The PDK used here is ASAP7 with modified .lib files: the timing, capacitance and power values were changed, while the .lef, .gds and wire RC files are unchanged. All results below are for the modified .lib, and differ from what the original PDK gives.

File: src/rtl/reg_hazard_ctrl_pkg.sv
// reg_ctrl_pkg: shared constants, register ids and helpers for the hazard controller
package reg_ctrl_pkg;
  localparam int NREGS = 16;
  localparam int ID_W = 5;
  localparam int CNT_W = 2;
  localparam int IDX_W = $clog2(NREGS);
  localparam logic [CNT_W-1:0] MAX_INFLIGHT = '1;
  localparam logic [ID_W-1:0] REG_NONE = 5'd15;
  typedef enum logic [ID_W-1:0] {
    RAX = 5'd0, RCX, RDX, RBX, RSP, RBP, RSI, RDI,
    R8, R9, R10, R11, R12, R13, R14
  } reg_id_e;
  function automatic logic is_none(input logic [ID_W-1:0] id);
    return id >= REG_NONE;
  endfunction
endpackage

File: src/rtl/reg_hazard_ctrl_if.sv
// reg_hazard_ctrl_if: issue, writeback and register-file port bundle
interface reg_hazard_ctrl_if;
  import reg_ctrl_pkg::*;
  logic issue_valid;
  logic issue_ready;
  logic [ID_W-1:0] issue_srcA;
  logic [ID_W-1:0] issue_srcB;
  logic [ID_W-1:0] issue_dstE;
  logic [ID_W-1:0] issue_dstM;
  logic wb_valid;
  logic [ID_W-1:0] wb_dstE;
  logic [ID_W-1:0] wb_dstM;
  logic [ID_W-1:0] rf_dstE;
  logic [ID_W-1:0] rf_dstM;
  logic [NREGS-1:0] pending;
  logic [15:0] stall_cnt;
  logic err_underflow;
  modport master (
    output issue_valid, issue_srcA, issue_srcB, issue_dstE, issue_dstM, wb_valid, wb_dstE, wb_dstM,
    input issue_ready, rf_dstE, rf_dstM, pending, stall_cnt, err_underflow
  );
  modport slave (
    input issue_valid, issue_srcA, issue_srcB, issue_dstE, issue_dstM, wb_valid, wb_dstE, wb_dstM,
    output issue_ready, rf_dstE, rf_dstM, pending, stall_cnt, err_underflow
  );
endinterface

File: src/rtl/reg_hazard_ctrl_pending_cnt.sv
// reg_pending_cnt: saturating in-flight write counter with underflow detect
module reg_pending_cnt
  import reg_ctrl_pkg::*;
(
  input  logic clk,
  input  logic rst_n,
  input  logic [1:0] inc,
  input  logic [1:0] dec,
  output logic [CNT_W-1:0] cnt,
  output logic pend,
  output logic uf
);
  logic [CNT_W:0] sum, diff;
  logic [CNT_W-1:0] nxt;
  always_comb begin
    sum = {1'b0, cnt} + (CNT_W+1)'(inc);
    uf = (CNT_W+1)'(dec) > sum;
    diff = uf ? '0 : sum - (CNT_W+1)'(dec);
    nxt = diff > {1'b0, MAX_INFLIGHT} ? MAX_INFLIGHT : diff[CNT_W-1:0];
  end
  always_ff @(posedge clk or negedge rst_n)
    if (!rst_n) begin
      cnt <= '0;
      pend <= 1'b0;
    end else begin
      cnt <= nxt;
      pend <= nxt != '0;
    end
endmodule

File: src/rtl/reg_hazard_ctrl.sv
// reg_hazard_ctrl: issue/retire scoreboard and E/M write-port sequencer
module reg_hazard_ctrl
  import reg_ctrl_pkg::*;
(
  input logic clk,
  input logic rst_n,
  reg_hazard_ctrl_if.slave bus
);
  logic [CNT_W-1:0] cnt [NREGS];
  logic [NREGS-1:0] pend, uf;
  logic [CNT_W:0] need;
  logic raw_ok, room_e, room_m, ready, fired, wb_en;
  always_comb begin
    need = bus.issue_dstE == bus.issue_dstM ? (CNT_W+1)'(2) : (CNT_W+1)'(1);
    raw_ok = (is_none(bus.issue_srcA) || cnt[bus.issue_srcA[IDX_W-1:0]] == '0) &&
             (is_none(bus.issue_srcB) || cnt[bus.issue_srcB[IDX_W-1:0]] == '0);
    room_e = is_none(bus.issue_dstE) || {1'b0, cnt[bus.issue_dstE[IDX_W-1:0]]} + need <= {1'b0, MAX_INFLIGHT};
    room_m = is_none(bus.issue_dstM) || {1'b0, cnt[bus.issue_dstM[IDX_W-1:0]]} + need <= {1'b0, MAX_INFLIGHT};
    ready = raw_ok && room_e && room_m;
  end
  assign fired = bus.issue_valid && ready;
  assign wb_en = rst_n && bus.wb_valid;
  assign bus.issue_ready = ready;
  assign bus.pending = pend;
  assign bus.rf_dstM = wb_en && !is_none(bus.wb_dstM) ? bus.wb_dstM : REG_NONE;
  assign bus.rf_dstE = wb_en && !is_none(bus.wb_dstE) && bus.wb_dstE != bus.wb_dstM ? bus.wb_dstE : REG_NONE;
  for (genvar r = 0; r < NREGS; r++) begin : g_cnt
    localparam logic [ID_W-1:0] RID = ID_W'(r);
    logic [1:0] inc, dec;
    assign inc = fired && !is_none(RID) ? 2'(bus.issue_dstE == RID) + 2'(bus.issue_dstM == RID) : 2'd0;
    assign dec = bus.wb_valid && !is_none(RID) ? 2'(bus.wb_dstE == RID) + 2'(bus.wb_dstM == RID) : 2'd0;
    reg_pending_cnt u_cnt (
      .clk(clk),
      .rst_n(rst_n),
      .inc(inc),
      .dec(dec),
      .cnt(cnt[r]),
      .pend(pend[r]),
      .uf(uf[r])
    );
  end
  always_ff @(posedge clk or negedge rst_n)
    if (!rst_n) begin
      bus.stall_cnt <= '0;
      bus.err_underflow <= 1'b0;
    end else begin
      if (bus.issue_valid && !ready && bus.stall_cnt != 16'hFFFF) bus.stall_cnt <= bus.stall_cnt + 16'd1;
      if (|uf) bus.err_underflow <= 1'b1;
    end
endmodule

File: src/flat_wrapper.sv
// flat-port wrapper written by rule: the top's interface ports become plain ports
module reg_hazard_ctrl_flat import reg_ctrl_pkg::*;
  (clk, rst_n, bus_issue_valid, bus_issue_srcA, bus_issue_srcB, bus_issue_dstE, bus_issue_dstM, bus_wb_valid, bus_wb_dstE, bus_wb_dstM, bus_issue_ready, bus_rf_dstE, bus_rf_dstM, bus_pending, bus_stall_cnt, bus_err_underflow);
  reg_hazard_ctrl_if bus_i ();
  input logic clk;
  input logic rst_n;
  input wire logic [$bits(bus_i.issue_valid)-1:0] bus_issue_valid;
  input wire logic [$bits(bus_i.issue_srcA)-1:0] bus_issue_srcA;
  input wire logic [$bits(bus_i.issue_srcB)-1:0] bus_issue_srcB;
  input wire logic [$bits(bus_i.issue_dstE)-1:0] bus_issue_dstE;
  input wire logic [$bits(bus_i.issue_dstM)-1:0] bus_issue_dstM;
  input wire logic [$bits(bus_i.wb_valid)-1:0] bus_wb_valid;
  input wire logic [$bits(bus_i.wb_dstE)-1:0] bus_wb_dstE;
  input wire logic [$bits(bus_i.wb_dstM)-1:0] bus_wb_dstM;
  output wire logic [$bits(bus_i.issue_ready)-1:0] bus_issue_ready;
  output wire logic [$bits(bus_i.rf_dstE)-1:0] bus_rf_dstE;
  output wire logic [$bits(bus_i.rf_dstM)-1:0] bus_rf_dstM;
  output wire logic [$bits(bus_i.pending)-1:0] bus_pending;
  output wire logic [$bits(bus_i.stall_cnt)-1:0] bus_stall_cnt;
  output wire logic [$bits(bus_i.err_underflow)-1:0] bus_err_underflow;
  assign bus_i.issue_valid = bus_issue_valid;
  assign bus_i.issue_srcA = bus_issue_srcA;
  assign bus_i.issue_srcB = bus_issue_srcB;
  assign bus_i.issue_dstE = bus_issue_dstE;
  assign bus_i.issue_dstM = bus_issue_dstM;
  assign bus_i.wb_valid = bus_wb_valid;
  assign bus_i.wb_dstE = bus_wb_dstE;
  assign bus_i.wb_dstM = bus_wb_dstM;
  assign bus_issue_ready = bus_i.issue_ready;
  assign bus_rf_dstE = bus_i.rf_dstE;
  assign bus_rf_dstM = bus_i.rf_dstM;
  assign bus_pending = bus_i.pending;
  assign bus_stall_cnt = bus_i.stall_cnt;
  assign bus_err_underflow = bus_i.err_underflow;
  reg_hazard_ctrl u_core (.clk(clk), .rst_n(rst_n), .bus(bus_i));
endmodule
File: config.mk
export PLATFORM = asap7
export DESIGN_NAME = reg_hazard_ctrl_flat
export DESIGN_NICKNAME = d
export VERILOG_FILES = /design/src/rtl/reg_hazard_ctrl_pkg.sv /design/src/rtl/reg_hazard_ctrl_if.sv /design/src/rtl/reg_hazard_ctrl_pending_cnt.sv /design/src/rtl/reg_hazard_ctrl.sv /design/src/flat_wrapper.sv
export SDC_FILE = /design/constraint.sdc
export NUM_CORES = 1
export LEC_CHECK = 0
export ABC_CLOCK_PERIOD_IN_PS = 920
export BC_NLDM_LIB_FILES = /design/modified/asap7sc7p5t_AO_RVT_FF_nldm_211120.lib /design/modified/asap7sc7p5t_INVBUF_RVT_FF_nldm_220122.lib /design/modified/asap7sc7p5t_OA_RVT_FF_nldm_211120.lib /design/modified/asap7sc7p5t_SIMPLE_RVT_FF_nldm_211120.lib /design/modified/asap7sc7p5t_SEQ_RVT_FF_nldm_220123.lib
export BUFFER_PORTS_ARGS = -buffer_cell BUFx2_ASAP7_75t_R
export CORE_AREA = 0.5 0.5 16.6 16.8
export CORNER = BC
export DETAILED_ROUTE_END_ITERATION = 8
export DIE_AREA = 0 0 17.1 17.3
export PLACE_DENSITY = 0.66
export SYNTH_ARGS = -nofsm -noshare
export SYNTH_HDL_FRONTEND = slang
export SYNTH_HIERARCHICAL = 1
export SYNTH_MINIMUM_KEEP_SIZE = 0
export SYNTH_SLANG_ARGS = --single-unit
File: constraint.sdc
# times in ps, capacitances in fF
create_clock -name clk -period 920 [get_ports clk]
set_input_delay 138 -clock clk [delete_from_list [all_inputs] [get_ports clk]]
set_output_delay 138 -clock clk [all_outputs]
set_load 5 [all_outputs]
File: asap7_excerpts/config.mk
# From asap7/config.mk (excerpt)
# A value set with ?= is a default, which the design's own settings replace.
export DONT_USE_CELLS          = *x1p*_ASAP7* *xp*_ASAP7*
export DONT_USE_CELLS          += SDF* ICG*
export IO_PLACER_H             ?= M4
export IO_PLACER_V             ?= M5
export PLACE_DENSITY ?= 0.60
export MIN_ROUTING_LAYER       ?= M2
export MIN_CLK_ROUTING_LAYER   ?= M4
export MAX_ROUTING_LAYER       ?= M7
File: asap7_excerpts/tech.lef
# From asap7/lef/asap7_tech_1x_201209.lef (excerpt)
LAYER M1
  TYPE ROUTING ;
  DIRECTION VERTICAL ;
  PITCH 0.036 ;
  WIDTH 0.018 ;
END M1
LAYER M2
  TYPE ROUTING ;
  DIRECTION HORIZONTAL ;
  WIDTH 0.018 ;
  PITCH 0.045 0.036 ;
END M2
LAYER M3
  TYPE ROUTING ;
  DIRECTION VERTICAL ;
  PITCH 0.036 ;
  WIDTH 0.018 ;
END M3
LAYER M4
  TYPE ROUTING ;
  DIRECTION HORIZONTAL ;
  PITCH 0.048 ;
  WIDTH 0.024 ;
END M4
LAYER M5
  TYPE ROUTING ;
  DIRECTION VERTICAL ;
  PITCH 0.048 ;
  WIDTH 0.024 ;
END M5
LAYER M6
  TYPE ROUTING ;
  DIRECTION HORIZONTAL ;
  PITCH 0.064 ;
  WIDTH 0.032 ;
END M6
LAYER M7
  TYPE ROUTING ;
  DIRECTION VERTICAL ;
  PITCH 0.064 ;
  WIDTH 0.032 ;
  TYPE ROUTING ;
  DIRECTION VERTICAL ;
END M7
# From asap7/lef/asap7sc7p5t_28_R_1x_220121a.lef (excerpt)
SITE asap7sc7p5t
  CLASS CORE ;
  SIZE 0.054 BY 0.270 ;
END asap7sc7p5t
File: asap7_excerpts/setRC.tcl
# From asap7/setRC.tcl (excerpt)
# kohm/um and fF/um, for estimates until the routed wires are extracted.
set_layer_rc -layer M2 -resistance 4.62311E-02 -capacitance 1.84542E-01
set_layer_rc -layer M3 -resistance 3.63251E-02 -capacitance 1.53955E-01
set_layer_rc -layer M4 -resistance 2.03083E-02 -capacitance 1.89434E-01
set_layer_rc -layer M5 -resistance 1.93005E-02 -capacitance 1.71593E-01
set_layer_rc -layer M6 -resistance 1.18619E-02 -capacitance 1.76146E-01
set_layer_rc -layer M7 -resistance 1.25311E-02 -capacitance 1.47030E-01
set_wire_rc -signal -resistance 3.23151E-02 -capacitance 1.73323E-01
set_wire_rc -clock -resistance 5.13971E-02 -capacitance 1.44549E-01
File: asap7_excerpts/modified/cells.lib
/* Modified .lib (not the original ASAP7 values) */
/* Excerpt of the modified library that the flow read. It holds, for a selection of cell families,
   the type with the most instances after synthesis of the first run. Some cells of the worst setup
   path after layout of the first run are included. Delay tables are given for some arcs of that
   path, cut to the rows and columns near its slews and loads. Of an arc's conditions, only those
   that set its delay on the path are kept. Further tables are examples, with their first few index
   points only. All files have the units and conditions of the first. Other cells, attributes and
   tables are omitted. */
/* /design/modified/asap7sc7p5t_AO_RVT_FF_nldm_211120.lib (modified) */
library (asap7sc7p5t_AO_RVT_FF_nldm_211120) {
  delay_model : table_lookup;
  capacitive_load_unit (1,ff);
  leakage_power_unit : "1pW";
  time_unit : "1ps";
  voltage_unit : "1V";
  input_threshold_pct_fall : 50;
  input_threshold_pct_rise : 50;
  nom_voltage : 0.77;
  output_threshold_pct_fall : 50;
  output_threshold_pct_rise : 50;
  slew_lower_threshold_pct_fall : 10;
  slew_lower_threshold_pct_rise : 10;
  slew_upper_threshold_pct_fall : 90;
  slew_upper_threshold_pct_rise : 90;
  lu_table_template (delay_template_7x7_x1) {
    variable_1 : input_net_transition;
    variable_2 : total_output_net_capacitance;
  }
  cell (AO21x1_ASAP7_75t_R) {
    area : 0.08748;
    leakage_power () {
      value : 61.5113;
    }
    pin (Y) {
      direction : output;
      function : "(A1 * A2) + (B)";
      timing () {
        related_pin : "A1";
        timing_sense : positive_unate;
        timing_type : combinational;
        cell_fall (delay_template_7x7_x1) {
          index_1 ("5, 10");
          index_2 ("0.72, 1.44");
          values ( \
            "12.1185, 13.9749", \
            "13.3872, 15.2425" \
          );
        }
      }
    }
    pin (A1) {
      direction : input;
      capacitance : 0.868011;
    }
    pin (A2) {
      direction : input;
      capacitance : 0.887842;
    }
    pin (B) {
      direction : input;
      capacitance : 0.888248;
    }
  }
}
/* /design/modified/asap7sc7p5t_INVBUF_RVT_FF_nldm_220122.lib (modified) */
library (asap7sc7p5t_INVBUF_RVT_FF_nldm_211120) {
  lu_table_template (delay_template_7x7_x1) {
    variable_1 : input_net_transition;
    variable_2 : total_output_net_capacitance;
  }
  power_lut_template (power_template_7x7_x1) {
    variable_1 : input_transition_time;
    variable_2 : total_output_net_capacitance;
  }
  cell (BUFx2_ASAP7_75t_R) {
    area : 0.0729;
    leakage_power () {
      value : 54.7965;
    }
    pin (Y) {
      direction : output;
      function : "A";
      timing () {
        related_pin : "A";
        timing_sense : positive_unate;
        timing_type : combinational;
        cell_rise (delay_template_7x7_x1) {
          index_1 ("5, 10, 20");
          index_2 ("23.04, 46.08, 92.16");
          values ( \
            "35.9225, 61.7562, 113.351", \
            "37.2256, 63.056, 114.658", \
            "39.5355, 65.3627, 116.969" \
          );
        }
      }
    }
    pin (A) {
      direction : input;
      capacitance : 0.68668;
    }
  }
  cell (INVx1_ASAP7_75t_R) {
    area : 0.04374;
    leakage_power () {
      value : 42.0749;
    }
    pin (Y) {
      direction : output;
      function : "!A";
      timing () {
        related_pin : "A";
        timing_sense : negative_unate;
        timing_type : combinational;
        cell_fall (delay_template_7x7_x1) {
          index_1 ("20, 40");
          index_2 ("2.88, 5.76, 11.52");
          values ( \
            "9.76405, 14.4495, 23.4161", \
            "12.7121, 18.5299, 27.8167" \
          );
        }
      }
      internal_power () {
        related_pin : "A";
        rise_power (power_template_7x7_x1) {
          index_1 ("5, 10");
          index_2 ("0.72, 1.44");
          values ( \
            "0.19202, 0.197763", \
            "0.184883, 0.188339" \
          );
        }
      }
    }
    pin (A) {
      direction : input;
      capacitance : 1.01874;
    }
  }
}
/* /design/modified/asap7sc7p5t_OA_RVT_FF_nldm_211120.lib (modified) */
library (asap7sc7p5t_OA_RVT_FF_nldm_211120) {
  lu_table_template (delay_template_7x7_x1) {
    variable_1 : input_net_transition;
    variable_2 : total_output_net_capacitance;
  }
  cell (OA211x2_ASAP7_75t_R) {
    area : 0.11664;
    leakage_power () {
      value : 124.153;
    }
    pin (Y) {
      direction : output;
      function : "(A1 * B * C) + (A2 * B * C)";
    }
    pin (A1) {
      direction : input;
      capacitance : 0.676458;
    }
    pin (A2) {
      direction : input;
      capacitance : 0.713024;
    }
    pin (B) {
      direction : input;
      capacitance : 0.546271;
    }
    pin (C) {
      direction : input;
      capacitance : 0.559076;
    }
  }
  cell (OA21x2_ASAP7_75t_R) {
    area : 0.10206;
    pin (Y) {
      direction : output;
      function : "(A1 * B) + (A2 * B)";
      timing () {
        related_pin : "B";
        timing_sense : positive_unate;
        timing_type : combinational;
        when : "(A1 * !A2)";
        cell_fall (delay_template_7x7_x1) {
          index_1 ("20, 40");
          index_2 ("2.88, 5.76");
          values ( \
            "20.768, 24.7864", \
            "25.6985, 29.8367" \
          );
        }
      }
    }
    pin (A1) {
      direction : input;
      capacitance : 0.772946;
    }
    pin (A2) {
      direction : input;
      capacitance : 0.810612;
    }
    pin (B) {
      direction : input;
      capacitance : 0.795401;
    }
  }
}
/* /design/modified/asap7sc7p5t_SIMPLE_RVT_FF_nldm_211120.lib (modified) */
library (asap7sc7p5t_SIMPLE_RVT_FF_nldm_250407) {
  lu_table_template (delay_template_7x7) {
    variable_1 : input_net_transition;
    variable_2 : total_output_net_capacitance;
  }
  power_lut_template (power_template_7x7) {
    variable_1 : input_transition_time;
    variable_2 : total_output_net_capacitance;
  }
  cell (AND2x2_ASAP7_75t_R) {
    area : 0.08748;
    cell_leakage_power : 96.8729;
    leakage_power () {
      value : 96.8729;
    }
    pin (Y) {
      direction : output;
      function : "(A * B)";
    }
    pin (A) {
      direction : input;
      capacitance : 0.689943;
    }
    pin (B) {
      direction : input;
      capacitance : 0.703953;
    }
  }
  cell (AND4x2_ASAP7_75t_R) {
    area : 0.11664;
    pin (Y) {
      direction : output;
      function : "(A * B * C * D)";
      timing () {
        related_pin : "A";
        timing_sense : positive_unate;
        timing_type : combinational;
        cell_fall (delay_template_7x7) {
          index_1 ("5, 10");
          index_2 ("11.52, 23.04, 46.08, 92.16");
          values ( \
            "28.1619, 43.479, 73.9659, 134.936", \
            "30.1411, 45.4591, 75.9574, 136.928" \
          );
        }
      }
    }
    pin (A) {
      direction : input;
      capacitance : 0.801355;
    }
    pin (B) {
      direction : input;
      capacitance : 0.748643;
    }
    pin (C) {
      direction : input;
      capacitance : 0.745868;
    }
    pin (D) {
      direction : input;
      capacitance : 0.7675;
    }
  }
  cell (FAx1_ASAP7_75t_R) {
    area : 0.20412;
    cell_leakage_power : 146.884;
    leakage_power () {
      value : 146.884;
    }
    pin (CON) {
      direction : output;
      function : "(!A * !B) + (!A * !CI) + (!B * !CI)";
      timing () {
        related_pin : "B";
        timing_sense : negative_unate;
        timing_type : combinational;
        when : "(!A * CI)";
        cell_rise (delay_template_7x7) {
          index_1 ("5, 10, 20");
          index_2 ("5.76, 11.52");
          values ( \
            "37.7386, 64.6567", \
            "39.131, 66.0884", \
            "41.9714, 68.9856" \
          );
        }
      }
      internal_power () {
        related_pin : "CI";
        rise_power (power_template_7x7) {
          index_1 ("5, 10");
          index_2 ("0.72, 1.44, 2.88");
          values ( \
            "0.670917, 0.675538, 0.678941", \
            "0.661044, 0.66829, 0.674548" \
          );
        }
      }
    }
    pin (SN) {
      direction : output;
      function : "(A * B * !CI) + (A * !B * CI) + (!A * B * CI) + (!A * !B * !CI)";
    }
    pin (A) {
      direction : input;
      capacitance : 2.6767;
    }
    pin (B) {
      direction : input;
      capacitance : 2.93699;
    }
    pin (CI) {
      direction : input;
      capacitance : 2.16319;
    }
  }
  cell (NAND2x1_ASAP7_75t_R) {
    area : 0.08748;
    cell_leakage_power : 83.9762;
    leakage_power () {
      value : 83.9762;
    }
    pin (Y) {
      direction : output;
      function : "(!A) + (!B)";
      timing () {
        related_pin : "B";
        timing_sense : negative_unate;
        timing_type : combinational;
        cell_fall (delay_template_7x7) {
          index_1 ("80, 160, 320");
          index_2 ("0.72, 1.44");
          values ( \
            "10.9121, 15.2976", \
            "11.7353, 17.6409", \
            "10.4852, 18.3871" \
          );
        }
      }
    }
    pin (A) {
      direction : input;
      capacitance : 1.57531;
    }
    pin (B) {
      direction : input;
      capacitance : 1.5776;
    }
  }
  cell (NOR2x1_ASAP7_75t_R) {
    area : 0.08748;
    cell_leakage_power : 29.8174;
    leakage_power () {
      value : 29.8174;
    }
    pin (Y) {
      direction : output;
      function : "(!A * !B)";
      timing () {
        related_pin : "B";
        timing_sense : negative_unate;
        timing_type : combinational;
        cell_fall (delay_template_7x7) {
          index_1 ("40, 80");
          index_2 ("0.72, 1.44");
          values ( \
            "12.4501, 16.2589", \
            "15.8667, 20.8778" \
          );
        }
      }
    }
    pin (A) {
      direction : input;
      capacitance : 1.3618;
    }
    pin (B) {
      direction : input;
      capacitance : 1.38024;
    }
  }
  cell (OR3x1_ASAP7_75t_R) {
    area : 0.08748;
    cell_leakage_power : 86.64;
    leakage_power () {
      value : 86.64;
    }
    pin (Y) {
      direction : output;
      function : "(A) + (B) + (C)";
    }
    pin (A) {
      direction : input;
      capacitance : 0.660232;
    }
    pin (B) {
      direction : input;
      capacitance : 0.619319;
    }
    pin (C) {
      direction : input;
      capacitance : 0.652731;
    }
  }
  cell (OR4x1_ASAP7_75t_R) {
    area : 0.10206;
    pin (Y) {
      direction : output;
      function : "(A) + (B) + (C) + (D)";
      timing () {
        related_pin : "D";
        timing_sense : positive_unate;
        timing_type : combinational;
        cell_fall (delay_template_7x7) {
          index_1 ("10, 20, 40");
          index_2 ("0.72, 1.44");
          values ( \
            "26.5351, 29.4395", \
            "28.0564, 30.9687", \
            "30.4568, 33.4309" \
          );
        }
      }
    }
    pin (A) {
      direction : input;
      capacitance : 0.663499;
    }
    pin (B) {
      direction : input;
      capacitance : 0.619781;
    }
    pin (C) {
      direction : input;
      capacitance : 0.618457;
    }
    pin (D) {
      direction : input;
      capacitance : 0.636747;
    }
  }
  cell (TIEHIx1_ASAP7_75t_R) {
    area : 0.04374;
    cell_leakage_power : 0.665931;
    leakage_power () {
      value : 0.665931;
    }
    pin (H) {
      direction : output;
      function : "1";
    }
  }
  cell (XNOR2x2_ASAP7_75t_R) {
    area : 0.16038;
    cell_leakage_power : 131.21;
    leakage_power () {
      value : 131.21;
    }
    pin (Y) {
      direction : output;
      function : "(A * B) + (!A * !B)";
      timing () {
        related_pin : "A";
        timing_sense : non_unate;
        timing_type : combinational;
        cell_rise (delay_template_7x7) {
          index_1 ("5, 10");
          index_2 ("1.44, 2.88");
          values ( \
            "15.1368, 16.792", \
            "15.9802, 17.6394" \
          );
        }
      }
    }
    pin (A) {
      direction : input;
      capacitance : 1.46102;
    }
    pin (B) {
      direction : input;
      capacitance : 1.36936;
    }
  }
}
/* /design/modified/asap7sc7p5t_SEQ_RVT_FF_nldm_220123.lib (modified) */
library (asap7sc7p5t_SEQ_RVT_FF_nldm_220123) {
  lu_table_template (delay_template_7x7) {
    variable_1 : input_net_transition;
    variable_2 : total_output_net_capacitance;
  }
  power_lut_template (passive_power_template_7x1) {
    variable_1 : input_transition_time;
  }
  cell (DFFASRHQNx1_ASAP7_75t_R) {
    area : 0.37908;
    leakage_power () {
      value : 110.589;
    }
    pin (QN) {
      direction : output;
      function : "IQN";
      timing () {
        related_pin : "CLK";
        timing_sense : non_unate;
        timing_type : rising_edge;
        cell_rise (delay_template_7x7) {
          index_1 ("5, 10");
          index_2 ("0.72, 1.44");
          values ( \
            "38.7911, 42.4996", \
            "40.382, 44.1011" \
          );
        }
      }
    }
    pin (CLK) {
      direction : input;
      capacitance : 0.644035;
      internal_power () {
        when : "(!D * !RESETN * !SETN * !QN)";
        rise_power (passive_power_template_7x1) {
          index_1 ("5, 10, 20");
          values ( \
            "0.669, 0.65932, 0.649944" \
          );
        }
      }
    }
    pin (D) {
      direction : input;
      capacitance : 0.797989;
    }
    pin (RESETN) {
      direction : input;
      capacitance : 1.02772;
    }
    pin (SETN) {
      direction : input;
      capacitance : 1.49051;
    }
    ff (IQN,IQNN) {
      clear : "!SETN";
      clocked_on : "CLK";
      next_state : "!D";
      preset : "!RESETN";
    }
  }
}
Results with the modified .lib:
# Cells and area after synthesis of the first run, for the excerpt's cell types
# cell_type count total_area_um2
set synth_cell_usage {}
lappend synth_cell_usage {INVx1 146 6.386}
lappend synth_cell_usage {NAND2x1 68 5.949}
lappend synth_cell_usage {DFFASRHQNx1 65 24.640}
lappend synth_cell_usage {AND2x2 52 4.549}
lappend synth_cell_usage {OA211x2 44 5.132}
lappend synth_cell_usage {OR3x1 42 3.674}
lappend synth_cell_usage {FAx1 32 6.532}
lappend synth_cell_usage {XNOR2x2 29 4.651}
lappend synth_cell_usage {OA21x2 29 2.960}
lappend synth_cell_usage {BUFx2 27 1.968}
lappend synth_cell_usage {AO21x1 25 2.187}
lappend synth_cell_usage {NOR2x1 25 2.187}
lappend synth_cell_usage {OR4x1 19 1.939}
lappend synth_cell_usage {TIEHIx1 17 0.744}
lappend synth_cell_usage {AND4x2 10 1.166}
lappend synth_cell_usage {{other types (24)} 225 27.498}
lappend synth_cell_usage {total 855 102.162}

# Slew, load and delay along the final worst setup path of the first run
# Loads are pin plus wire capacitance. Wire resistance can move a delay away from a plain table lookup.
dict set report layout_launch {
  path_kind {input to register}
  input_arrival_ps 138.0
}
# cell_type arc edge_in_out wire_delay_in_ps in_slew_ps fanout load_fF arc_delay_ps
set layout_arcs {}
lappend layout_arcs {BUFx2 {A -> Y} {rise -> rise} 0.0 0.2 39 46.70 52.7}
lappend layout_arcs {NAND2x1 {B -> Y} {rise -> fall} 16.4 141.4 1 0.66 11.1}
lappend layout_arcs {OA211x2 {B -> Y} {fall -> fall} 0.0 23.5 1 0.64 32.0}
lappend layout_arcs {OR5x1 {E -> Y} {fall -> fall} 0.0 12.2 1 0.81 33.4}
lappend layout_arcs {AND2x2 {A -> Y} {fall -> fall} 0.1 11.8 1 0.90 18.5}
lappend layout_arcs {AO21x1 {A1 -> Y} {fall -> fall} 0.1 6.8 1 1.15 13.6}
lappend layout_arcs {AND4x2 {A -> Y} {fall -> fall} 0.2 7.9 31 29.11 45.6}
lappend layout_arcs {AND2x4 {B -> Y} {fall -> fall} 6.7 97.5 17 14.26 44.8}
lappend layout_arcs {OA21x2 {B -> Y} {fall -> fall} 2.4 28.5 2 4.04 24.3}
lappend layout_arcs {NAND2x1 {A -> Y} {fall -> rise} 0.4 16.4 1 2.24 16.3}
lappend layout_arcs {FAx1 {CI -> CON} {rise -> fall} 0.2 20.6 5 4.95 30.4}
lappend layout_arcs {FAx1 {CON -> SN} {fall -> rise} 0.0 52.5 1 1.15 19.4}
lappend layout_arcs {INVx1 {A -> Y} {rise -> fall} 0.1 32.9 1 2.98 11.8}
lappend layout_arcs {FAx1 {B -> CON} {fall -> rise} 0.2 15.2 5 5.93 41.2}
lappend layout_arcs {NOR2x1 {B -> Y} {rise -> fall} 0.2 77.0 1 0.69 15.4}
lappend layout_arcs {OR4x1 {C -> Y} {fall -> fall} 0.1 20.3 1 1.05 29.3}
lappend layout_arcs {OR5x1 {E -> Y} {fall -> fall} 0.1 11.8 1 1.40 35.9}
lappend layout_arcs {OR4x1 {D -> Y} {fall -> fall} 0.3 15.4 1 0.78 27.6}
lappend layout_arcs {OR4x1 {D -> Y} {fall -> fall} 0.1 10.2 1 0.86 27.1}
dict set report layout_path_end {
  arrival_ps 695.9
  required_ps 957.2
  setup_slack_ps 261.3
}

Results with the modified .lib:
==> results.toml, run 1 <==
[die]
start_util_pct = 39.3
core.rowCount = 60
dieArea_sq_um = 296
die_height_um = 17.3
fp.dieW_um = 17.1
io_pins = 78
core_area_sq_um = 260

[yosys]
synth_instances = 855
post_synth_instance_area_sq_um = 102
postSynthAreaPerCell_sq_um = 0.119
post_synth_and_or_nand_nor_area_fraction_pct = 29.8
async_reset_ff_share_pct = 100
yosysWarningCount = 49
synth_compound_area_share_pct = 14.7
synth.area.top_cells = "DFFASRHQNx1_ASAP7_75t_R 24%, FAx1_ASAP7_75t_R 6.4%, INVx1_ASAP7_75t_R 6.3%"
post_synth_most_frequent_cells = "146 x INVx1_ASAP7_75t_R, 68 x NAND2x1_ASAP7_75t_R, 65 x DFFASRHQNx1_ASAP7_75t_R"
synth_most_common_cell = "INVx1_ASAP7_75t_R"
synth_top_area_cell = "DFFASRHQNx1_ASAP7_75t_R"
yosysTopAreaCellShare_pct = 24.1
yosysSeqAreaShare_pct = 24.1
synth_adder_area_share_pct = 8.45
synth_xor_area_share_pct = 12.5
synth_seq_cells = 65
synth_comb_area_leader = "simple AND/OR/NAND/NOR gates"
synthFlopType = "DFFASRHQNx1_ASAP7_75t_R"
yosys.cell_types.count = 39

[timing]
relSlewSlack_pct = 50.9
final_number_of_setup_violating_endpoints = 0
skew_ps = 3.42
achievable-frequency_mhz = 1520
final_critical_path_setup_slack_ps = 261
timing.setup.tns_ps = 0
setup_repair_after_global_routing_missed_its_margin = "false"
layout_min_cycle_time_ps = 659
worst-slew-pin-transition_ps = 157
final_cycle_utilization_of_the_critical_path_pct = 71.6
final_hold_viol_count = 0
slew_violations = 0

[global_routing]
first_pass_grt_wire_length_um = 3550
total_global_routing_overflow = 0
first_global_vias = 6944
gr-usage-all-layers_pct = 9.31
grt_start_max_net_pins = 53

[pwr]
part_of_the_total_power_dissipated_in_sequential_elements_pct = 38.9
internal-power_mw = 0.637
switching_share_pct = 36.5
power.switching_mw = 0.365
powerDensity_nw_per_um2 = 8970
power_frac_clock_pct = 9.2
total_leakage_power_nw = 64.6
ir_worst_vdd_uv = 2290
pwr-share-comb_pct = 51.9

[routing]
drt-wirelength-per-cell_um = 2.09
m2Wirelength_um = 882
initial_drc_count = 208
antenna_violating_nets_post_route = 0
detail_route_m3_wl_um = 1090
wl_um = 2260
detail_route.drc_violations = 0
m4_wirelength_um = 230
vias_per_cell = 7.14
detail_route.first_pass.iterations = 3
route.vias.total = 7718

[placed_design]
portBuffers = 75
place_inst = 1065
finalWeightedCongestion = 0.616
detailed_placement_wirelength_estimate_um = 1790
dpl_worst_slack_ps = 228

[cells_and_area]
drive_above_1_share_pct = 33.4
stdcell_count = 1081
synthToLayoutAreaGrowth_pct = 9.39
number_of_nets_in_the_final_layout = 1022
fill_cells = 1400
antennaDiodeCount = 0

[critical_path]
cp_max_fo = 39
critPathRequiredTime_ps = 957
setup.reg_to_reg.worst_slack_ps = 342
cp_data_arrival_time_ps = 696
crit_path_start_kind = "primary input"
rr_worst_depth = 18
cp_endpoint_kind = "flop"
path_class = "primary input to flop"

[clock_tree]
cts_sinks = 65
cts-hold-fix-buffers = 0
tritoncts_clock_tree = "done"
clk-insertion-delay-late_ps = 43
cts.clk_slew.worst_paths_ps = 18
clock-root-buffer = "BUFx4_ASAP7_75t_R"
cts.repair.resized = 0
cts_post_setup_buffers_inserted = 0
cts_inserted_buffers = 9
htree_levels = 3
clockBufferDepth = 2

[min_path]
worst_hold_path_type = "flop to flop"
hold_depth = 2

[status]
status = "finished, final reports clean"

[job]
max_cap_violations = 0
-- layer usage --
metal | GRT usage (%) | part of all wire (%) | vias up
M1 | - | - | 2844
M2 | 23.6 | 39 | 4338
M3 | 17.8 | 48 | 476
M4 | 2.02 | 10 | 60
M5 | 2.23 | 2.3 | 0
M6 | 0 | 0 | 0
M7 | 0 | 0 | -
-- registers in the layout, summed over array words and instances, names as in the netlist --
name	count
u_core/bus.err_underflow	1
u_core/bus.stall_cnt	16
u_core/g_cnt.u_cnt/cnt	32
u_core/g_cnt.u_cnt/pend	16
-- cell usage in the layout (no fill, tap or decap), types with 29 or more instances in the layout --
| cell type | instances |
|---|---|
| XNOR2x2_ASAP7_75t_R | 29 |
| AND2x2_ASAP7_75t_R | 52 |
| NAND2x1_ASAP7_75t_R | 68 |
| DFFASRHQNx1_ASAP7_75t_R | 65 |
| FAx1_ASAP7_75t_R | 32 |
| AND3x1_ASAP7_75t_R | 49 |
| OA21x2_ASAP7_75t_R | 29 |
| INVx1_ASAP7_75t_R | 146 |
| BUFx2_ASAP7_75t_R | 75 |
| OA211x2_ASAP7_75t_R | 44 |
| TIEHIx1_ASAP7_75t_R | 65 |
| OR3x1_ASAP7_75t_R | 42 |
-- stage by stage --
| stage | hold WS [ps] | power (mW) | utilization [%] | cell area, sq um |
|---|---|---|---|---|
| after floorplan | 43.3 | 0.848 | - | 105 |
| after global placement | 45.3 | 0.913 | 42.4 | 110 |
| after detailed placement | 45.3 | 0.915 | 42.4 | 110 |
| after CTS | 45.6 | 1.00 | 43.0 | 112 |
| after global routing | 46.9 | 1.03 | 43.0 | 112 |
| final | 45.1 | 1.00 | 43.0 | 112 |
-- cells by family after synthesis --
kind of cell | after synthesis
AOI/OAI and AO/OA | 132
xor gates and xnor gates | 76
adders and majority gates | 48
buffers and inverters | 188
DFF | 65
other | 18
and+or+nand+nor | 328
-- power groups by stage --
stage | combinational [mW] | clock [mW] | sequential [mW]
2_1_floorplan | 0.458 | 0 | 0.391
3_3_place_gp | 0.517 | 0 | 0.396
3_5_place_dp | 0.518 | 0 | 0.397
4_1_cts | 0.519 | 0.0933 | 0.390
5_1_grt | 0.535 | 0.0969 | 0.393
6_report | 0.520 | 0.0920 | 0.390
-- final timing paths --
check,startpoint,end
min in group asynchronous,rst_n,u_core/g_cnt[8].u_cnt/pend
worst min-delay path,u_core/bus.stall_cnt[8],u_core/bus.stall_cnt[8]
worst min register to register,u_core/bus.stall_cnt[8],u_core/bus.stall_cnt[8]
worst max-delay path,bus_issue_dstE[1],u_core/bus.err_underflow
worst max register to register,u_core/g_cnt[14].u_cnt/cnt[0],u_core/bus.err_underflow
max in group asynchronous,rst_n,u_core/g_cnt[13].u_cnt/cnt[1]
-- critical path, cell delays in order --
cell and delay [ps]:
BUFx2_ASAP7_75t_R 53, NAND2x1_ASAP7_75t_R 11, OA211x2_ASAP7_75t_R 32, OR5x1_ASAP7_75t_R 33, AND2x2_ASAP7_75t_R 19, AO21x1_ASAP7_75t_R 14
AND4x2_ASAP7_75t_R 46, AND2x4_ASAP7_75t_R 45, OA21x2_ASAP7_75t_R 24, NAND2x1_ASAP7_75t_R 16, FAx1_ASAP7_75t_R 50, INVx1_ASAP7_75t_R 12
FAx1_ASAP7_75t_R 41, NOR2x1_ASAP7_75t_R 15, OR4x1_ASAP7_75t_R 29, OR5x1_ASAP7_75t_R 36, OR4x1_ASAP7_75t_R 28, OR4x1_ASAP7_75t_R 27
-- cell type report --
class	instances	area [sq um]	share of cell area [%]
inverters	147	6.44	5.77
well taps	120	3.50	3.13
flip-flops and latches	65	24.6	22.0
repair buffers	76	5.55	4.97
multi-input cells	584	66.9	59.8
tie cells	73	3.19	2.86
clock buffers	11	1.15	1.03
clock inverters	5	0.408	0.365
Note: power is estimated with default switching activity, not from simulation.
==> run 2: changes to the inputs <==
Settings changed: ABC_AREA set to 1, ABC_CLOCK_PERIOD_IN_PS 920 to 650, CORE_AREA 0.5 0.5 16.6 16.8 to 0.5 0.5 17.2 17.4, DIE_AREA 0 0 17.1 17.3 to 0 0 17.7 17.9.
Clock period 920 ps to 650 ps, I/O delays scaled along.
Results with the modified .lib:
==> results.toml, run 2 <==
[cells_and_area]
stdcell_count = 1171
layout_commonest_cell = "INVx1_ASAP7_75t_R"
synthToLayoutAreaGrowth_pct = 9.83
antennaDiodeCount = 0
largest_registers = "u_core/g_cnt.u_cnt/cnt: 32 flops, u_core/bus.stall_cnt: 16 flops, u_core/g_cnt.u_cnt/pend: 16 flops"
max_flop_register = "u_core/g_cnt.u_cnt/cnt"
commonest_cells_after_routing_fill_and_taps_aside = "170 x INVx1_ASAP7_75t_R, 93 x NAND2x1_ASAP7_75t_R, 87 x AOI21x1_ASAP7_75t_R"
number_of_nets_in_the_final_layout = 1108
largest_reg_flops = 32
drive_above_1_share_pct = 24.0

[placed_design]
place_inst = 1155
dpl_worst_slack_ps = 58.4
finalWeightedCongestion = 0.598
detailed_placement_wirelength_estimate_um = 1890
portBuffers = 75

[global_routing]
use_m2_pct = 21.1
total_global_routing_overflow = 0
first_pass_grt_wire_length_um = 3680
global_route.usage.m3_pct = 18.3
grt_start_max_net_pins = 48
global_route.peak_usage_layer = "M2"
first_global_vias = 7425
gr-usage-m4_pct = 2.69
gr-usage-all-layers_pct = 9.02

[critical_path]
critPathRequiredTime_ps = 687
timing.critical_path.from = "bus_issue_dstM[0]"
rr_worst_depth = 20
endpoint_of_the_worst_setup_timing_path = "u_core/bus.err_underflow"
critical_path.reg2reg.startpoint = "u_core/g_cnt[2].u_cnt/cnt[0]"
cp_max_fo = 31
path_class = "primary input to flop"
crit_path_start_kind = "primary input"
setup.reg_to_reg.worst_slack_ps = 129
cp_data_arrival_time_ps = 589
cp_endpoint_kind = "flop"
crit-reg2reg-capture = "u_core/bus.err_underflow"

[job]
max_cap_violations = 0

[pwr]
pwr-share-comb_pct = 51.9
switching_share_pct = 40.0
ir_worst_vdd_uv = 5730
internal-power_mw = 0.958
total_leakage_power_nw = 62.4
power.switching_mw = 0.640
part_of_the_total_power_dissipated_in_sequential_elements_pct = 37.1
powerDensity_nw_per_um2 = 13200
power_frac_clock_pct = 11.0

[yosys]
yosysWarningCount = 49
postSynthAreaPerCell_sq_um = 0.118
synth_most_common_cell = "INVx1_ASAP7_75t_R"
async_reset_ff_share_pct = 100
post_synth_instance_area_sq_um = 110
synth_instances = 937
synth_seq_cells = 65
synth_top_area_cell = "DFFASRHQNx1_ASAP7_75t_R"
yosysSeqAreaShare_pct = 22.4
synthFlopType = "DFFASRHQNx1_ASAP7_75t_R"
synth.area.top_cells = "DFFASRHQNx1_ASAP7_75t_R 22%, AOI21x1_ASAP7_75t_R 9.2%, NAND2x1_ASAP7_75t_R 7.4%"
yosysTopAreaCellShare_pct = 22.4
yosys.cell_types.count = 39
post_synth_most_frequent_cells = "170 x INVx1_ASAP7_75t_R, 93 x NAND2x1_ASAP7_75t_R, 87 x AOI21x1_ASAP7_75t_R"

[routing]
detail_route.drc_violations = 0
detail_route.first_pass.iterations = 4
vias_per_cell = 6.72
initial_drc_count = 157
wl_um = 2310
drt-wirelength-per-cell_um = 1.97
route.vias.total = 7870
antenna_violating_nets_post_route = 0

[die]
die_height_um = 17.9
core_area_sq_um = 278
fp.dieW_um = 17.7
io_pins = 78
core.rowCount = 62
start_util_pct = 39.6
dieArea_sq_um = 317

[timing]
timing.setup.tns_ps = 0
setup_repair_after_global_routing_missed_its_margin = "false"
worst-slew-pin-transition_ps = 172
final_cycle_utilization_of_the_critical_path_pct = 85.0
final_number_of_setup_violating_endpoints = 0
layout_min_cycle_time_ps = 552
skew_ps = 3.36
final_critical_path_setup_slack_ps = 97.5
achievable-frequency_mhz = 1810
final_hold_viol_count = 0
relSlewSlack_pct = 46.3
slew_violations = 0

[clock_tree]
cts.repair.resized = 0
tritoncts_clock_tree = "done"
cts_sinks = 65
clockBufferDepth = 2
htree_levels = 3
clk-insertion-delay-late_ps = 43
clock-root-buffer = "BUFx4_ASAP7_75t_R"
cts-hold-fix-buffers = 0
cts.clk_slew.worst_paths_ps = 18
cts_inserted_buffers = 9
cts_post_setup_buffers_inserted = 0

[status]
status = "finished, final reports clean"

[min_path]
hold_path.startpoint = "u_core/bus.stall_cnt[9]"
worst_hold_path_type = "flop to flop"
run 2: worst min-delay path by stage:
stage,end,slack [ps],depth (start not counted)
final,u_core/bus.stall_cnt[9],53,2
after global routing,u_core/bus.stall_cnt[9],54,2
after CTS,u_core/bus.stall_cnt[9],53,2
after detailed placement,u_core/bus.stall_cnt[9],53,2
after global placement,u_core/bus.stall_cnt[9],52,2
after floorplan,u_core/bus.stall_cnt[8],51,2
run 2: worst max-delay path: stages:
cell and delay (ps):
BUFx2_ASAP7_75t_R 31, INVx2_ASAP7_75t_R 22, NOR2x2_ASAP7_75t_R 30, AOI22x1_ASAP7_75t_R 13, AOI21x1_ASAP7_75t_R 10, NOR2x1_ASAP7_75t_R 14
NAND2x1_ASAP7_75t_R 15, AOI22x1_ASAP7_75t_R 14, INVx1_ASAP7_75t_R 47, OR4x1_ASAP7_75t_R 21, INVx1_ASAP7_75t_R 9, NAND2x1_ASAP7_75t_R 16
FAx1_ASAP7_75t_R 57, INVx1_ASAP7_75t_R 12, FAx1_ASAP7_75t_R 42, NOR2x2_ASAP7_75t_R 29, OR4x1_ASAP7_75t_R 30, OR5x1_ASAP7_75t_R 31
OR5x1_ASAP7_75t_R 31
run 2: metal layers:
metal	vias to the layer above	part of all wire, %	routed length, um
M7	-	0	0
M2	4366	39	894
M5	0	2.4	55
M3	417	49	1140
M4	50	9.4	217
M6	0	0	0
M1	3037	-	-
run 2: power by group through the flow:
stage	clock network, mW	registers [mW]	logic (mW)
5_1_grt	0.181	0.597	0.858
6_report	0.176	0.592	0.829
3_5_place_dp	0	0.604	0.828
4_1_cts	0.177	0.594	0.829
2_1_floorplan	0	0.596	0.733
3_3_place_gp	0	0.602	0.823
run 2: cells by family after synthesis:
group	count (synthesis)	share of synthesized area [%]
simple gates	348	30.0
buf+inv	216	10.1
compound gates	187	20.3
xor+xnor	71	10.5
flops	65	22.4
fa+ha+maj	32	5.93
other cells	18	0.714
run 2: area by class of cell:
| type | instances | area (sq um) |
|---|---|---|
| Sequential cell | 65 | 24.6 |
| Multi-Input combinational cell | 638 | 73.6 |
| Clock buffer | 12 | 1.91 |
| Tap cell | 124 | 3.62 |
| Tie cell | 73 | 3.19 |
| Clock inverter | 4 | 0.306 |
| Timing Repair Buffer | 80 | 6.02 |
| Inverter | 175 | 7.74 |
| Fill cell | 1495 | 157 |
run 2: stage by stage:
step	instance area, sq um	power (mW)	hold slack, ps	utilization [%]
final	121	1.60	53.0	43.5
after global routing	121	1.64	54.2	43.5
after CTS	121	1.60	52.9	43.5
after detailed placement	119	1.43	52.7	42.7
after global placement	119	1.43	52.2	42.6
after floorplan	113	1.33	51.4	-
==> run 3: changes to the inputs <==
Settings changed: ABC_CLOCK_PERIOD_IN_PS 650 to 510.
Clock period 650 ps to 510 ps, I/O delays scaled along.
Results with the modified .lib:
==> results.toml, run 3 (synthesis results as in run 2) <==
[routing]
vias_per_cell = 6.69
initial_drc_count = 160
m4_wirelength_um = 192
detail_route_m3_wl_um = 1180
detail_route.first_pass.iterations = 4
wl_um = 2310
antenna_violating_nets_post_route = 0
m2Wirelength_um = 909
route.vias.total = 7984
drt-wirelength-per-cell_um = 1.94
detail_route.drc_violations = 0

[timing]
relSlewSlack_pct = 56.8
final_hold_viol_count = 0
slew_violations = 0
final_critical_path_setup_slack_ps = 31.3
final_number_of_setup_violating_endpoints = 0
final_cycle_utilization_of_the_critical_path_pct = 93.9
setup_repair_after_global_routing_missed_its_margin = "false"
achievable-frequency_mhz = 2090
timing.setup.tns_ps = 0
layout_min_cycle_time_ps = 479
worst-slew-pin-transition_ps = 138
skew_ps = 4.47
fin_hold_ws_ps = 40.0

[placed_design]
placed_area_sq_um = 121
portBuffers = 75
place_inst = 1177
dpl_worst_slack_ps = 5.59
detailed_placement_wirelength_estimate_um = 1920
finalWeightedCongestion = 0.604

[min_path]
worst_hold_path_type = "primary input to asynchronous set/reset pin"

[pwr]
total_leakage_power_nw = 63.9
ir_worst_vdd_uv = 7600
p_total_mw = 2.02
powerDensity_nw_per_um2 = 16500

[critical_path]
critPathRequiredTime_ps = 548
crit_buf_inv = 5
critPathSlowestCell = "FAx1_ASAP7_75t_R"
path_class = "flop to flop"
worstPathCellList = "INVx1 > NOR2x1 > INVx1 > AOI21x1 > AOI21x1 > NAND2x1 > AO21x1 > NOR2x1 > AOI21x1 > INVx1 > OR4x1 > INVx1 > NAND2x1 > FAx1 > INVx1 > FAx1 > NOR2x2 > OR4x1 > OR5x1 > OR5x1"
cp_data_arrival_time_ps = 517
crit_path_start_kind = "flop"
cp_endpoint_kind = "flop"
largest_incremental_delay_on_the_critical_path_ps = 57
path_delay_family = "simple AND/OR/NAND/NOR gates"
library_cell_appearing_most_often_on_the_critical_path = "INVx1_ASAP7_75t_R"
cp_max_fo = 13

[global_routing]
global_route.peak_usage_layer = "M2"
gr-usage-all-layers_pct = 9.05
use_m2_pct = 21.5
first_global_vias = 7568
first_pass_grt_wire_length_um = 3710
grt_start_max_net_pins = 40
global_route.usage.m3_pct = 18.8
total_global_routing_overflow = 0
gr-usage-m4_pct = 2.12

[clock_tree]
clockBufferDepth = 2
cts_inserted_buffers = 9
clk-insertion-delay-late_ps = 44
clock-root-buffer = "BUFx4_ASAP7_75t_R"
tritoncts_clock_tree = "done"
htree_levels = 3
cts_post_setup_buffers_inserted = 0
cts.repair.resized = 0
cts.clk_slew.worst_paths_ps = 21
cts-hold-fix-buffers = 0
cts_sinks = 65

[cells_and_area]
number_of_nets_in_the_final_layout = 1130
synthToLayoutAreaGrowth_pct = 11.3
largest_registers = "u_core/g_cnt.u_cnt/cnt: 32 flops, u_core/bus.stall_cnt: 16 flops, u_core/g_cnt.u_cnt/pend: 16 flops"
post-route-cell-area_sq_um = 123
final_util_pct = 44.0
antennaDiodeCount = 0
largest_reg_flops = 32
commonest_cells_after_routing_fill_and_taps_aside = "170 x INVx1_ASAP7_75t_R, 93 x NAND2x1_ASAP7_75t_R, 87 x AOI21x1_ASAP7_75t_R"
layout_commonest_cell = "INVx1_ASAP7_75t_R"
max_flop_register = "u_core/g_cnt.u_cnt/cnt"
stdcell_count = 1193
drive_above_1_share_pct = 25.5

[status]
status = "finished, final reports clean"

[job]
max_cap_violations = 0

[die]
start_util_pct = 39.6
die_height_um = 17.9
io_pins = 78
dieArea_sq_um = 317
core_area_sq_um = 278
core.rowCount = 62
fp.dieW_um = 17.7
-- run 3: final timing paths --
check                                             start                             to  slack (ps)  depth (start not counted)
setup / recovery           u_core/g_cnt[2].u_cnt/cnt[0]       u_core/bus.err_underflow          31                         20
hold / removal                                    rst_n        u_core/bus.stall_cnt[6]          40                          1
setup reg to reg           u_core/g_cnt[2].u_cnt/cnt[0]       u_core/bus.err_underflow          31                         20
hold reg to reg                 u_core/bus.stall_cnt[8]        u_core/bus.stall_cnt[8]          53                          2
max in group asynchronous                         rst_n  u_core/g_cnt[12].u_cnt/cnt[1]         368                          2
min in group clk                u_core/bus.stall_cnt[8]        u_core/bus.stall_cnt[8]          53                          2
-- run 3: power by group --
part / internal (mW) / switching, mW
logic: 0.456 / 0.606
registers: 0.645 / 0.110
clock network: 0.0978 / 0.106
total: 1.20 / 0.822
-- run 3: metal layers --
layer,vias to the layer above,part of all wire [%]
M4,53,8.3
M7,-,0
M2,4438,39
M3,415,51
M5,0,1.5
M6,0,0
M1,3078,-
-- run 3: worst reg2reg max path: stages (launching register included) --
cell and delay [ps]:
DFFASRHQNx1_ASAP7_75t_R 55, INVx1_ASAP7_75t_R 22, NOR2x1_ASAP7_75t_R 27, INVx1_ASAP7_75t_R 10, AOI21x1_ASAP7_75t_R 8, AOI21x1_ASAP7_75t_R 10
NAND2x1_ASAP7_75t_R 9, AO21x1_ASAP7_75t_R 16, NOR2x1_ASAP7_75t_R 14, AOI21x1_ASAP7_75t_R 11, INVx1_ASAP7_75t_R 21, OR4x1_ASAP7_75t_R 21
INVx1_ASAP7_75t_R 10, NAND2x1_ASAP7_75t_R 17, FAx1_ASAP7_75t_R 58, INVx1_ASAP7_75t_R 12, FAx1_ASAP7_75t_R 32, NOR2x2_ASAP7_75t_R 26
OR4x1_ASAP7_75t_R 31, OR5x1_ASAP7_75t_R 34, OR5x1_ASAP7_75t_R 32
-- run 3: cell type report --
type	instances	area, sq um
inverter	175	7.74
sequential	65	24.6
multi-input combinational	638	73.6
clock buffer	11	1.47
timing repair buffer	102	7.89
tap	124	3.62
tie	73	3.19
fill	1527	156
clock inverter	5	0.467
